$ cat config.mk
export PLATFORM = asap7
export DESIGN_NAME = fetch_stage
export DESIGN_NICKNAME = d
export VERILOG_FILES = /design/src/rtl/riscv_pkg.sv /design/src/rtl/if_id_reg.sv /design/src/rtl/fetch_stage.sv
export SDC_FILE = /design/constraint.sdc
export NUM_CORES = 1
export LEC_CHECK = 0
export BUFFER_PORTS_ARGS = -buffer_cell BUFx4_ASAP7_75t_R
export CORE_MARGIN = 2
export CORE_UTILIZATION = 36
export CORNER = BC
export CTS_BUF_LIST = BUFx2_ASAP7_75t_R BUFx4_ASAP7_75t_R BUFx8_ASAP7_75t_R
export DETAILED_ROUTE_END_ITERATION = 6
export PLACE_DENSITY = 0.57
export RECOVER_POWER = 25
export SLEW_MARGIN = 20
export SYNTH_ARGS = -nofsm -noshare
export SYNTH_HDL_FRONTEND = slang
export SYNTH_SLANG_ARGS = --single-unit
$ cat constraint.sdc
# times in ps, capacitances in fF
create_clock -name clk -period 365 [get_ports clk]
set_clock_uncertainty 5 [all_clocks]
set_input_delay 36.5 -clock clk [delete_from_list [all_inputs] [get_ports clk]]
set_output_delay 36.5 -clock clk [all_outputs]
set_load 5 [all_outputs]
$ cat src/rtl/riscv_pkg.sv
// Constants shared between the fetch stage and Control_Unit.
package riscv_pkg;

  localparam logic [31:0]  NOP_INSTR        = 32'h0000_0013;  // addi x0, x0, 0
  localparam logic [31:0]  RESET_PC_DEFAULT = 32'hBFC0_0000;
  localparam int unsigned  ADDR_W_DEFAULT   = 32;

  localparam logic [6:0] OPC_LOAD   = 7'b0000011;
  localparam logic [6:0] OPC_OP_IMM = 7'b0010011;
  localparam logic [6:0] OPC_AUIPC  = 7'b0010111;
  localparam logic [6:0] OPC_STORE  = 7'b0100011;
  localparam logic [6:0] OPC_OP     = 7'b0110011;
  localparam logic [6:0] OPC_LUI    = 7'b0110111;
  localparam logic [6:0] OPC_BRANCH = 7'b1100011;
  localparam logic [6:0] OPC_JALR   = 7'b1100111;
  localparam logic [6:0] OPC_JAL    = 7'b1101111;

  function automatic logic is_misaligned(input logic [1:0] low_bits);
    return low_bits != 2'b00;
  endfunction

endpackage

$ cat src/rtl/if_id_reg.sv
// IF/ID pipeline register: reset and flush insert a NOP bubble, hold freezes contents.
module if_id_reg
  import riscv_pkg::*;
#(
  parameter int unsigned ADDR_W = ADDR_W_DEFAULT
) (
  input  logic              clk,
  input  logic              rst,
  input  logic              hold_i,
  input  logic              flush_i,
  input  logic [31:0]       instr_i,
  input  logic [ADDR_W-1:0] pc_i,
  input  logic [ADDR_W-1:0] pc_plus4_i,
  output logic [31:0]       instr_o,
  output logic [ADDR_W-1:0] pc_o,
  output logic [ADDR_W-1:0] pc_plus4_o,
  output logic              valid_o
);

  logic [31:0]       instr_q, instr_d;
  logic [ADDR_W-1:0] pc_q, pc_d, pc_plus4_q, pc_plus4_d;
  logic              valid_q, valid_d;

  always_comb begin
    instr_d    = instr_q;
    pc_d       = pc_q;
    pc_plus4_d = pc_plus4_q;
    valid_d    = valid_q;
    if (hold_i) begin
      // keep everything
    end else if (flush_i) begin
      instr_d    = NOP_INSTR;
      pc_d       = '0;
      pc_plus4_d = '0;
      valid_d    = 1'b0;
    end else begin
      instr_d    = instr_i;
      pc_d       = pc_i;
      pc_plus4_d = pc_plus4_i;
      valid_d    = 1'b1;
    end
  end

  always_ff @(posedge clk) begin
    if (rst) begin
      instr_q    <= NOP_INSTR;
      pc_q       <= '0;
      pc_plus4_q <= '0;
      valid_q    <= 1'b0;
    end else begin
      instr_q    <= instr_d;
      pc_q       <= pc_d;
      pc_plus4_q <= pc_plus4_d;
      valid_q    <= valid_d;
    end
  end

  assign instr_o    = instr_q;
  assign pc_o       = pc_q;
  assign pc_plus4_o = pc_plus4_q;
  assign valid_o    = valid_q;

endmodule

$ cat src/rtl/fetch_stage.sv
// Fetch stage: PC register, next-PC selection with decode redirects, and the IF/ID register.
module fetch_stage
  import riscv_pkg::*;
#(
  parameter int unsigned       ADDR_W   = ADDR_W_DEFAULT,
  parameter logic [ADDR_W-1:0] RESET_PC = ADDR_W'(RESET_PC_DEFAULT)
) (
  input  logic              clk,
  input  logic              rst,
  input  logic              stall,
  input  logic              PCsrc,
  input  logic              JUMPRT,
  input  logic [31:0]       ImmExt,
  input  logic [31:0]       RD1,
  output logic [ADDR_W-1:0] imem_addr,
  input  logic [31:0]       imem_data,
  output logic [31:0]       instr_d,
  output logic [ADDR_W-1:0] pc_d,
  output logic [ADDR_W-1:0] pc_plus4_d,
  output logic              valid_d,
  output logic              misalign
);

  logic [ADDR_W-1:0] fetch_pc_q, fetch_pc_d, pc_plus4_f, target;
  logic [31:0]       jalr_sum;
  logic              misalign_q, misalign_d, redirect;

  // A bubble in decode can never redirect, so a redirect is always followed by one.
  assign redirect   = PCsrc & valid_d & ~stall;
  assign jalr_sum   = RD1 + ImmExt;
  assign target     = JUMPRT ? (ADDR_W'(jalr_sum) & ~ADDR_W'(1)) : (pc_d + ADDR_W'(ImmExt));
  assign pc_plus4_f = fetch_pc_q + ADDR_W'(4);

  always_comb begin
    fetch_pc_d = fetch_pc_q;
    misalign_d = misalign_q;
    if (stall) begin
      // hold
    end else if (redirect) begin
      fetch_pc_d = {target[ADDR_W-1:2], 2'b00};
      if (is_misaligned(target[1:0])) misalign_d = 1'b1;
    end else begin
      fetch_pc_d = pc_plus4_f;
    end
  end

  always_ff @(posedge clk) begin
    if (rst) begin
      fetch_pc_q <= RESET_PC;
      misalign_q <= 1'b0;
    end else begin
      fetch_pc_q <= fetch_pc_d;
      misalign_q <= misalign_d;
    end
  end

  if_id_reg #(
    .ADDR_W(ADDR_W)
  ) u_if_id_reg (
    .clk       (clk),
    .rst       (rst),
    .hold_i    (stall),
    .flush_i   (redirect),
    .instr_i   (imem_data),
    .pc_i      (fetch_pc_q),
    .pc_plus4_i(pc_plus4_f),
    .instr_o   (instr_d),
    .pc_o      (pc_d),
    .pc_plus4_o(pc_plus4_d),
    .valid_o   (valid_d)
  );

  assign imem_addr = fetch_pc_q;
  assign misalign  = misalign_q;

endmodule

## Word level (Yosys, flattened, before mapping)

Cells that the tools add are included.

- Reduce and logical (&&, ||, !) cells: 2
- Bitwise operators: 3
- Muxes and demuxes: 6
- $add $sub $neg: 3

Operators with widths:

| operator | number |
|---|---|
| two-way mux 32 bit | 5 |
| adder 32 bit | 2 |
| adder 32 x 3 -> 32 bit, second input constant | 1 |
| AND reduction 3 bit | 1 |
| bitwise AND 1 bit | 2 |
| nonzero test 2 bit | 1 |
| two-way mux 1 bit | 1 |
| NOT 1 bit | 1 |

- Input port bits: 101
- Register bits after elaboration: 130
- Word-level logic and storage cells: 20

## Longest topological paths before layout

Gate-level depths: netlist of the first run.

- Depth in word-level cells: 4
- Mapped depth: 14
- Depth with buffers taken out: 12

## Cells and area by module

Synthesis of the first run repeated with hierarchy kept, for this count alone.

- Cell total of the unflattened synthesis: 1318
- Area, all modules: 158.732 sq um

Modules (own cells, without submodules):

| module | sequential area each (sq um) | times used | cells an instance | area an instance (sq um) |
|---|---|---|---|---|
| fetch_stage | 9.040 | 1 | 884 | 102.089 |
| if_id_reg | 28.285 | 1 | 434 | 56.643 |

## Least setup slack after synthesis of the first run

No wires, ideal clock.

- Kind: reg-to-reg
- Start point: reg fetch_pc_q[3], in the netlist imem_addr[3]
- End point: reg fetch_pc_q[31], in the netlist imem_addr[31]
- Period minus slack after synthesis: 382.5 ps
- Data arrival time: 362.2 ps
- Cell stages (with the launch flop): 14
- Setup slack: -17.5 ps
- Setup time: 15.3 ps
- Data required time: 344.7 ps
- Path through: DFFHQNx1 OR5x1 BUFx3 OR5x1 BUFx3 OR5x1 BUFx3 OR4x2 OR4x2 OR3x2 NOR2x1 XNOR2x1 AO221x1 AO221x2

- Cells in the longest elaborated chain, start to end: 2

RTL lines:

| element | line | text |
|---|---|---|
| from (decl) | fetch_stage.sv:24 | `logic [ADDR_W-1:0] fetch_pc_q, fetch_pc_d, pc_plus4_f, target;` |
| from (signal assigned) | fetch_stage.sv:52 | `fetch_pc_q <= fetch_pc_d;` |
| adder 32 x 3 -> 32 bit | fetch_stage.sv:32 | `assign pc_plus4_f = fetch_pc_q + ADDR_W'(4);` |
| two-way mux 32 bit | fetch_stage.sv:39 | `end else if (redirect) begin` |

No other way between the ends.
A chain may end at the register's enable or synchronous reset.

## Final worst setup path of the first run

- Start point: reg fetch_pc_q[5], in the netlist imem_addr[5]
- End point: reg fetch_pc_q[31], in the netlist imem_addr[31]

Same word-level chain as after synthesis.

==> metrics.md, run 1 <==
| Metric | Value |
|---|---|
| Status | `finished clean` |
| Number of cells on the worst reg-to-reg path | `10` |
| Worst reg2reg path endpoint | `imem_addr[31]$_SDFFE_PP1N_` |
| CTS tree | `built` |
| HP Start | `imem_data[8]` |
| R2R setup slack | `23 ps` |
| Leakage power | `0.128 uW` |
| Register bit total from synthesis | `124` |
| Adder-Cell Fraction of Synth Area | `4.58%` |
| Psw | `502 uW` |
| Switching Fraction | `31.6%` |
| Post-route DRC | `0` |
| Synth top cells by count | `195 x AND2x2, 140 x INVx1, 124 x DFFHQNx1` |
| Placed insts | `1,566` |
| Final Cycle Share | `93.7%` |
| Seq/Total Area, Yosys | `24.0%` |
| Die width | `24.5 um` |
| GR Util All Layers | `8.30%` |
| Endpoints failing setup | `0` |
| Gate Count Post-Synth | `1,253` |
| FP Rows | `75` |
| Clock latency on the worst-skew pair | `59 ps` |
| Synthesized area per cell | `0.120 um2` |
| Pwr dens | `8870 nW/um2` |
| Detailed Route WL | `4280 um` |
| Most frequent cell after synthesis | `AND2x2` |
| CP Class | `register to register` |
| Synth cell types | `43` |
| Fin. Hold Viols | `0` |
| Main combinational cell family by area after synthesis | `compound AO/OA/AOI/OAI gates` |
| # diodes | `0` |
| HPWL Detailed | `3470 um` |
| Min-delay worst type | `input port to register` |
| Max_slew headroom | `46.1%` |
| Clock sinks | `124` |
| Max VDD drop | `3690 uV` |
| First-pass GRT wire length | `6230 um` |
| Unrepaired setup endpoints after global routing | `false` |
| Root Buffer | `BUFx4` |
| Core area | `412 um2` |
| Postcts setup bufs | `0` |
| Num ports | `231` |
| Register share of total power | `35.3%` |
| Compound-gate portion of the synthesized area | `27.2%` |
| CP startpoint kind | `register` |
| Hold Crit Endpoint | `u_if_id_reg.instr_o[8]$_SDFFE_PP0N_` |
| Share of cells above drive strength 1 | `53.3%` |
| Largest net degree at the start of global routing | `63` |
| Crit Path Max Fanout | `5` |
| Main flop type after synthesis | `DFFHQNx1` |
| Area grow syn2layout | `18.7%` |
| Hold WS | `3.15 ps` |
| Tightest Pin Transition | `172 ps` |
| DR iter-0 viols | `234` |
| Clk pin slew, worst setup/hold paths | `13 ps` |
| XOR/XNOR share of the synthesized area | `13.5%` |
| Layout Nets | `1,554` |
| Max_cap viols | `0` |
| Pint | `1080 uW` |
| Die area | `598 um2` |
| Ys Warns | `1` |
| # port buffers | `224` |
| Clock Power Share | `28.6%` |
| WP data arrival | `386 ps` |
| Final GP Congestion | `0.570` |
| Top cell type by total area after synthesis | `DFFHQNx1` |
| Reg2reg start | `imem_addr[5]$_SDFFE_PP0N_` |
| Simple-gate portion of the synthesized area | `22.2%` |
| H-tree depth | `4` |
| CTS Buf Count | `17` |
| Final min period | `342 ps` |
| Final core occ | `43.4%` |
| Gate power share | `36.2%` |
| Via density | `7.43` |
| Wire per inst | `2.65 um` |
| Non-filler instance count after layout | `1,615` |
| Hold Path Depth | `3` |
| Total gr overflow | `0` |
| Required @ worst endpoint | `409 ps` |
| Mapped Area | `151 um2` |
| Async S/R FF share, synth | `0%` |
| Vias in the first global route | `10,700` |
| Pre-Repair DR Iteration Count | `3` |
| Total number of vias | `12,000` |
| Antenna Nets Post-Route | `0` |
| Fill cells | `2,185` |
| Fmax | `2920 MHz` |
| Height of the die | `24.5 um` |
| Setup crit end kind | `register` |
| Initial Utilization | `36.6%` |
| Share of Yosys cell area claimed by the top area cell type | `24.0%` |
| Final slew viol count | `0` |
| Largest cells by area after synthesis | `DFFHQNx1 24%, AND2x2 11%, XNOR2x2 8.0%` |
| Clock tree buffer depth | `2` |
## how the worst max path moves through the flow
stage / start / endpoint / slack (ps) / depth (start not counted)
floorplan: imem_addr[3]$_SDFFE_PP0N_ / imem_addr[31]$_SDFFE_PP1N_ / -14 / 13
global placement: imem_addr[5]$_SDFFE_PP0N_ / imem_addr[31]$_SDFFE_PP1N_ / 22 / 10
detailed placement: imem_addr[5]$_SDFFE_PP0N_ / imem_addr[31]$_SDFFE_PP1N_ / 20 / 10
CTS: imem_addr[5]$_SDFFE_PP0N_ / imem_addr[31]$_SDFFE_PP1N_ / 23 / 10
global route: imem_addr[5]$_SDFFE_PP0N_ / imem_addr[31]$_SDFFE_PP1N_ / 15 / 10
finish: imem_addr[5]$_SDFFE_PP0N_ / imem_addr[31]$_SDFFE_PP1N_ / 23 / 10
## kinds of logic after synthesis
logic type      after synthesis
compound gates              347
flops                       124
other cells                   1
xor+xnor                    127
buf+inv                     227
fa+ha+maj                    52
simple gates                375
## critical path, cell delays in order, from the launching register on
cell and delay [ps]:
DFFHQNx1 40, OR5x1 39, OR5x1 38, OR5x1 38, OR4x2 37, OR4x2 39, OR3x2 31, NOR2x1 12
XNOR2x1 17, AO221x1 18, AO221x2 17
## state kept, by name, indices dropped and copies added (netlist names)
name / cells
u_if_id_reg.valid_o: 1
imem_addr: 30
u_if_id_reg.pc_plus4_o: 30
u_if_id_reg.instr_o: 32
u_if_id_reg.pc_o: 30
misalign: 1
## layout make-up
class                           instances  area (um2)  share of cell area, %
Multi-Input combinational cell        901         102                   56.9
Tap cell                              150        4.37                   2.45
Tie cell                                6       0.262                  0.147
Timing Repair Buffer                  262        26.0                   14.6
Sequential cell                       124        36.2                   20.2
Clock buffer                           19        3.15                   1.76
Clock inverter                         13       0.904                  0.506
Inverter                              140        6.12                   3.42
## power groups by stage
stage	sequential (uW)	clock (uW)	combinational [uW]
6_report	559	453	574
4_1_cts	559	458	576
2_1_floorplan	573	0	442
3_3_place_gp	575	0	571
3_5_place_dp	575	0	572
5_1_grt	560	475	597
## timing repair
item                      in CTS  in global routing
hold endpoints to repair      11                  6
gates resized for setup        0                  0
hold buffers                  11                  6
## layout by cell type (no fill, tap or decap), types with 3 or more instances in the layout
| cell | netlist | layout |
|---|---|---|
| BUFx4 | 0 | 225 |
| AND2x2 | 195 | 195 |
| INVx1 | 140 | 140 |
| DFFHQNx1 | 124 | 124 |
| AO21x1 | 96 | 96 |
| AO22x1 | 87 | 87 |
| XNOR2x2 | 75 | 75 |
| MAJx2 | 51 | 51 |
| XOR2x2 | 50 | 50 |
| NAND2x1 | 45 | 45 |
| AND3x1 | 35 | 35 |
| OR2x2 | 35 | 35 |
| OA21x2 | 31 | 31 |
| OA211x2 | 30 | 30 |
| AO32x1 | 25 | 25 |
| OR3x1 | 23 | 23 |
| AO221x1 | 21 | 21 |
| BUFx2 | 79 | 19 |
| OAI21x1 | 18 | 18 |
| BUFx3 | 6 | 18 |
| BUFx8 | 0 | 17 |
| AND4x1 | 13 | 13 |
| NOR2x1 | 11 | 11 |
| AOI21x1 | 10 | 10 |
| AOI211x1 | 8 | 8 |
| OAI22x1 | 8 | 8 |
| INVx2 | 0 | 7 |
| AO211x2 | 6 | 6 |
| TIELOx1 | 1 | 6 |
| OR4x1 | 4 | 4 |
| OR3x2 | 4 | 4 |
| OR5x1 | 3 | 3 |
| INVx3 | 0 | 3 |
## layer usage
layer | vias up | share of wire, % | global-route usage (%) | wire (um)
M7 | - | 0 | 0 | 0
M6 | 0 | 0 | 0 | 0
M5 | 0 | 3.0 | 1.52 | 130
M4 | 130 | 8.4 | 2.92 | 360
M3 | 570 | 48 | 17.2 | 2060
M2 | 6611 | 40 | 18.6 | 1730
M1 | 4688 | - | - | -
## per-stage QoR
step           instance area, um2  TNS [ps]  setup WS (ps)  power [uW]
4_1_cts                       178         0           23.5        1590
5_1_grt                       179         0           15.4        1630
3_3_place_gp                  174         0           22.0        1150
6_report                      179         0           22.9        1590
3_5_place_dp                  174         0           20.2        1150
2_1_floorplan                 151     -25.7          -13.6        1020
Note: power is estimated with default switching activity, not from simulation.
==> run 2: changes to the inputs <==
--- a/config.mk
+++ b/config.mk
@@ -7,12 +7,13 @@
 export LEC_CHECK = 0
 export BUFFER_PORTS_ARGS = -buffer_cell BUFx4_ASAP7_75t_R
 export CORE_MARGIN = 2
-export CORE_UTILIZATION = 36
+export CORE_UTILIZATION = 35
 export CORNER = BC
 export CTS_BUF_LIST = BUFx2_ASAP7_75t_R BUFx4_ASAP7_75t_R BUFx8_ASAP7_75t_R
 export DETAILED_ROUTE_END_ITERATION = 6
-export PLACE_DENSITY = 0.57
+export PLACE_DENSITY = 0.55
 export RECOVER_POWER = 25
+export SKIP_LAST_GASP = 1
 export SLEW_MARGIN = 20
 export SYNTH_ARGS = -nofsm -noshare
 export SYNTH_HDL_FRONTEND = slang
==> run 2 against run 1 <==
Compared with the run above: first-iteration DRC count up 11%; largest cell class unchanged; fmax is 1.3% lower; via count increased by 0.73%; power grew 2.8%; final area is 1.0% higher; clock-buffer cell count shrank 1; sequential share of layout area shrank 0.20 points; utilization down 0.82 points.
==> metrics.md, run 2 (same netlist as run 1, synthesis figures left out) <==
| Metric | Value |
|---|---|
| Final min period | `347 ps` |
| Number of cells on the worst reg-to-reg path | `10` |
| Pwr Total | `1630 uW` |
| Detailed Route WL | `4370 um` |
| Num ports | `231` |
| Most common cell after layout, fill and taps aside | `BUFx4` |
| Total gr overflow | `0` |
| Tightest Pin Transition | `163 ps` |
| Fmax | `2880 MHz` |
| Core area | `424 um2` |
| Root Buffer | `BUFx4` |
| Initial Utilization | `35.5%` |
| Commonest cells after routing, fill and taps aside | `224 x BUFx4, 195 x AND2x2, 140 x INVx1` |
| Final slew viol count | `0` |
| CP most frequent cell | `OR5x1` |
| Post-route DRC | `0` |
| CTS Buf Count | `17` |
| Die width | `24.7 um` |
| CP startpoint kind | `register` |
| Crit path largest cell delay | `41 ps` |
| Layout Nets | `1,568` |
| WP data arrival | `392 ps` |
| Placed insts | `1,566` |
| Wire per inst | `2.68 um` |
| GR Util All Layers | `8.26%` |
| HPWL Detailed | `3490 um` |
| Endpoints failing setup | `0` |
| H-tree depth | `4` |
| CP top delay family | `simple AND/OR/NAND/NOR gates` |
| Final core occ | `42.6%` |
| Non-filler instance count after layout | `1,631` |
| Largest net degree at the start of global routing | `77` |
| Critical Path Source | `imem_addr[5]$_SDFFE_PP0N_` |
| Worst reg2reg path endpoint | `imem_addr[31]$_SDFFE_PP1N_` |
| CP max-delay cell | `DFFHQNx1` |
| Clock latency on the worst-skew pair | `60 ps` |
| Clock tree buffer depth | `2` |
| Leakage power | `0.129 uW` |
| R2R setup slack | `18 ps` |
| Vias in the first global route | `10,900` |
| CP Cell Sequence | `OR5x1 > OR5x1 > OR5x1 > OR4x2 > OR4x2 > OR3x2 > NOR2x1 > XNOR2x1 > AO221x1 > AO221x2` |
| CTS tree | `built` |
| Clock sinks | `124` |
| Status | `finished clean` |
| Total number of vias | `12,100` |
| Die area | `613 um2` |
| Final Cycle Share | `95.0%` |
| Max_cap viols | `0` |
| Buf/Inv on CP | `0` |
| Final GP Congestion | `0.575` |
| Setup crit end kind | `register` |
| Max_slew headroom | `49.1%` |
| Dpl cell area | `174 um2` |
| Via density | `7.41` |
| Crit Path Max Fanout | `5` |
| Max VDD drop | `3340 uV` |
| # port buffers | `224` |
| Pwr dens | `9030 nW/um2` |
| Stages on the worst setup path | `10` |
| Max FFs per register | `32` |
| Area grow syn2layout | `19.9%` |
| Min-delay worst type | `input port to register` |
| DR iter-0 viols | `259` |
| Final instance area | `181 um2` |
| First-pass GRT wire length | `6390 um` |
| FP Rows | `76` |
| Fin. Hold Viols | `0` |
| CP Class | `register to register` |
| Pre-Repair DR Iteration Count | `4` |
| Clk pin slew, worst setup/hold paths | `14 ps` |
| Reg2reg start | `imem_addr[5]$_SDFFE_PP0N_` |
| Fin Setup TNS | `0 ps` |
| CTS-repair resized insts | `0` |
| Antenna Nets Post-Route | `0` |
| # diodes | `0` |
| Unrepaired setup endpoints after global routing | `false` |
| Height of the die | `24.7 um` |
| Share of cells above drive strength 1 | `53.8%` |
| Required @ worst endpoint | `411 ps` |
| CP endpoint | `imem_addr[31]$_SDFFE_PP1N_` |
## run 2: changes by cell type in the layout (fill, tap and decap cells not counted), sizes merged
| cell | delta |
|---|---|
| INV | -1 |
| CKINVDC | +2 |
| BUF | +13 |
## run 2: per-layer routing
metal / up-vias / track usage, % / wire (um)
M5: 0 / 1.88 / 155
M4: 144 / 2.91 / 332
M2: 6688 / 18.3 / 1770
M3: 540 / 17.0 / 2110
M1: 4714 / - / -
M7: - / 0 / 0
M6: 0 / 0 / 0
## run 2: how the worst min path moves through the flow
| stage | from | to | slack, ps | cells past startpoint |
|---|---|---|---|---|
| after detailed placement | u_if_id_reg.instr_o[4]$_SDFFE_PP1N_ | u_if_id_reg.instr_o[4]$_SDFFE_PP1N_ | 40 | 3 |
| after CTS | imem_data[0] | u_if_id_reg.instr_o[0]$_SDFFE_PP1N_ | 0.05 | 4 |
| after global placement | u_if_id_reg.instr_o[4]$_SDFFE_PP1N_ | u_if_id_reg.instr_o[4]$_SDFFE_PP1N_ | 40 | 3 |
| after floorplan | imem_data[0] | u_if_id_reg.instr_o[0]$_SDFFE_PP1N_ | 35 | 2 |
| after global routing | imem_data[12] | u_if_id_reg.instr_o[12]$_SDFFE_PP0N_ | 0.2 | 3 |
| final | imem_data[6] | u_if_id_reg.instr_o[6]$_SDFFE_PP0N_ | 4 | 3 |
## run 2: worst min-delay path, delay by kind of cell
kind	cells	cell delay (ps)
buf+inv	1	15
compound gates	1	13
simple gates	1	13
## run 2: cell type report
class	instances	area, um2
flip-flops and latches	124	36.2
clock inverters	14	1.78
clock buffers	18	3.08
fillers	2266	244
tie cells	6	0.262
multi-input cells	901	102
well taps	152	4.43
repair buffers	276	27.0
inverters	140	6.12
## run 2: power by group
part           total [uW]  switching, uW  internal, uW
logic                 578            271           306
clock network         495            250           245
registers             558           14.7           544
## run 2: timing repair
action | CTS | global route
setup buffers | 0 | 0
hold endpoints to repair | 27 | 5
hold buffers | 28 | 5
## run 2: stage by stage
| stage | hold WS, ps | worst slack (ps) |
|---|---|---|
| finish | 4.46 | 18.3 |
| detailed placement | 40.1 | 19.3 |
| floorplan | 35.4 | -13.6 |
| CTS | 0.0481 | 21.3 |
| global route | 0.188 | 12.2 |
| global placement | 39.9 | 21.5 |
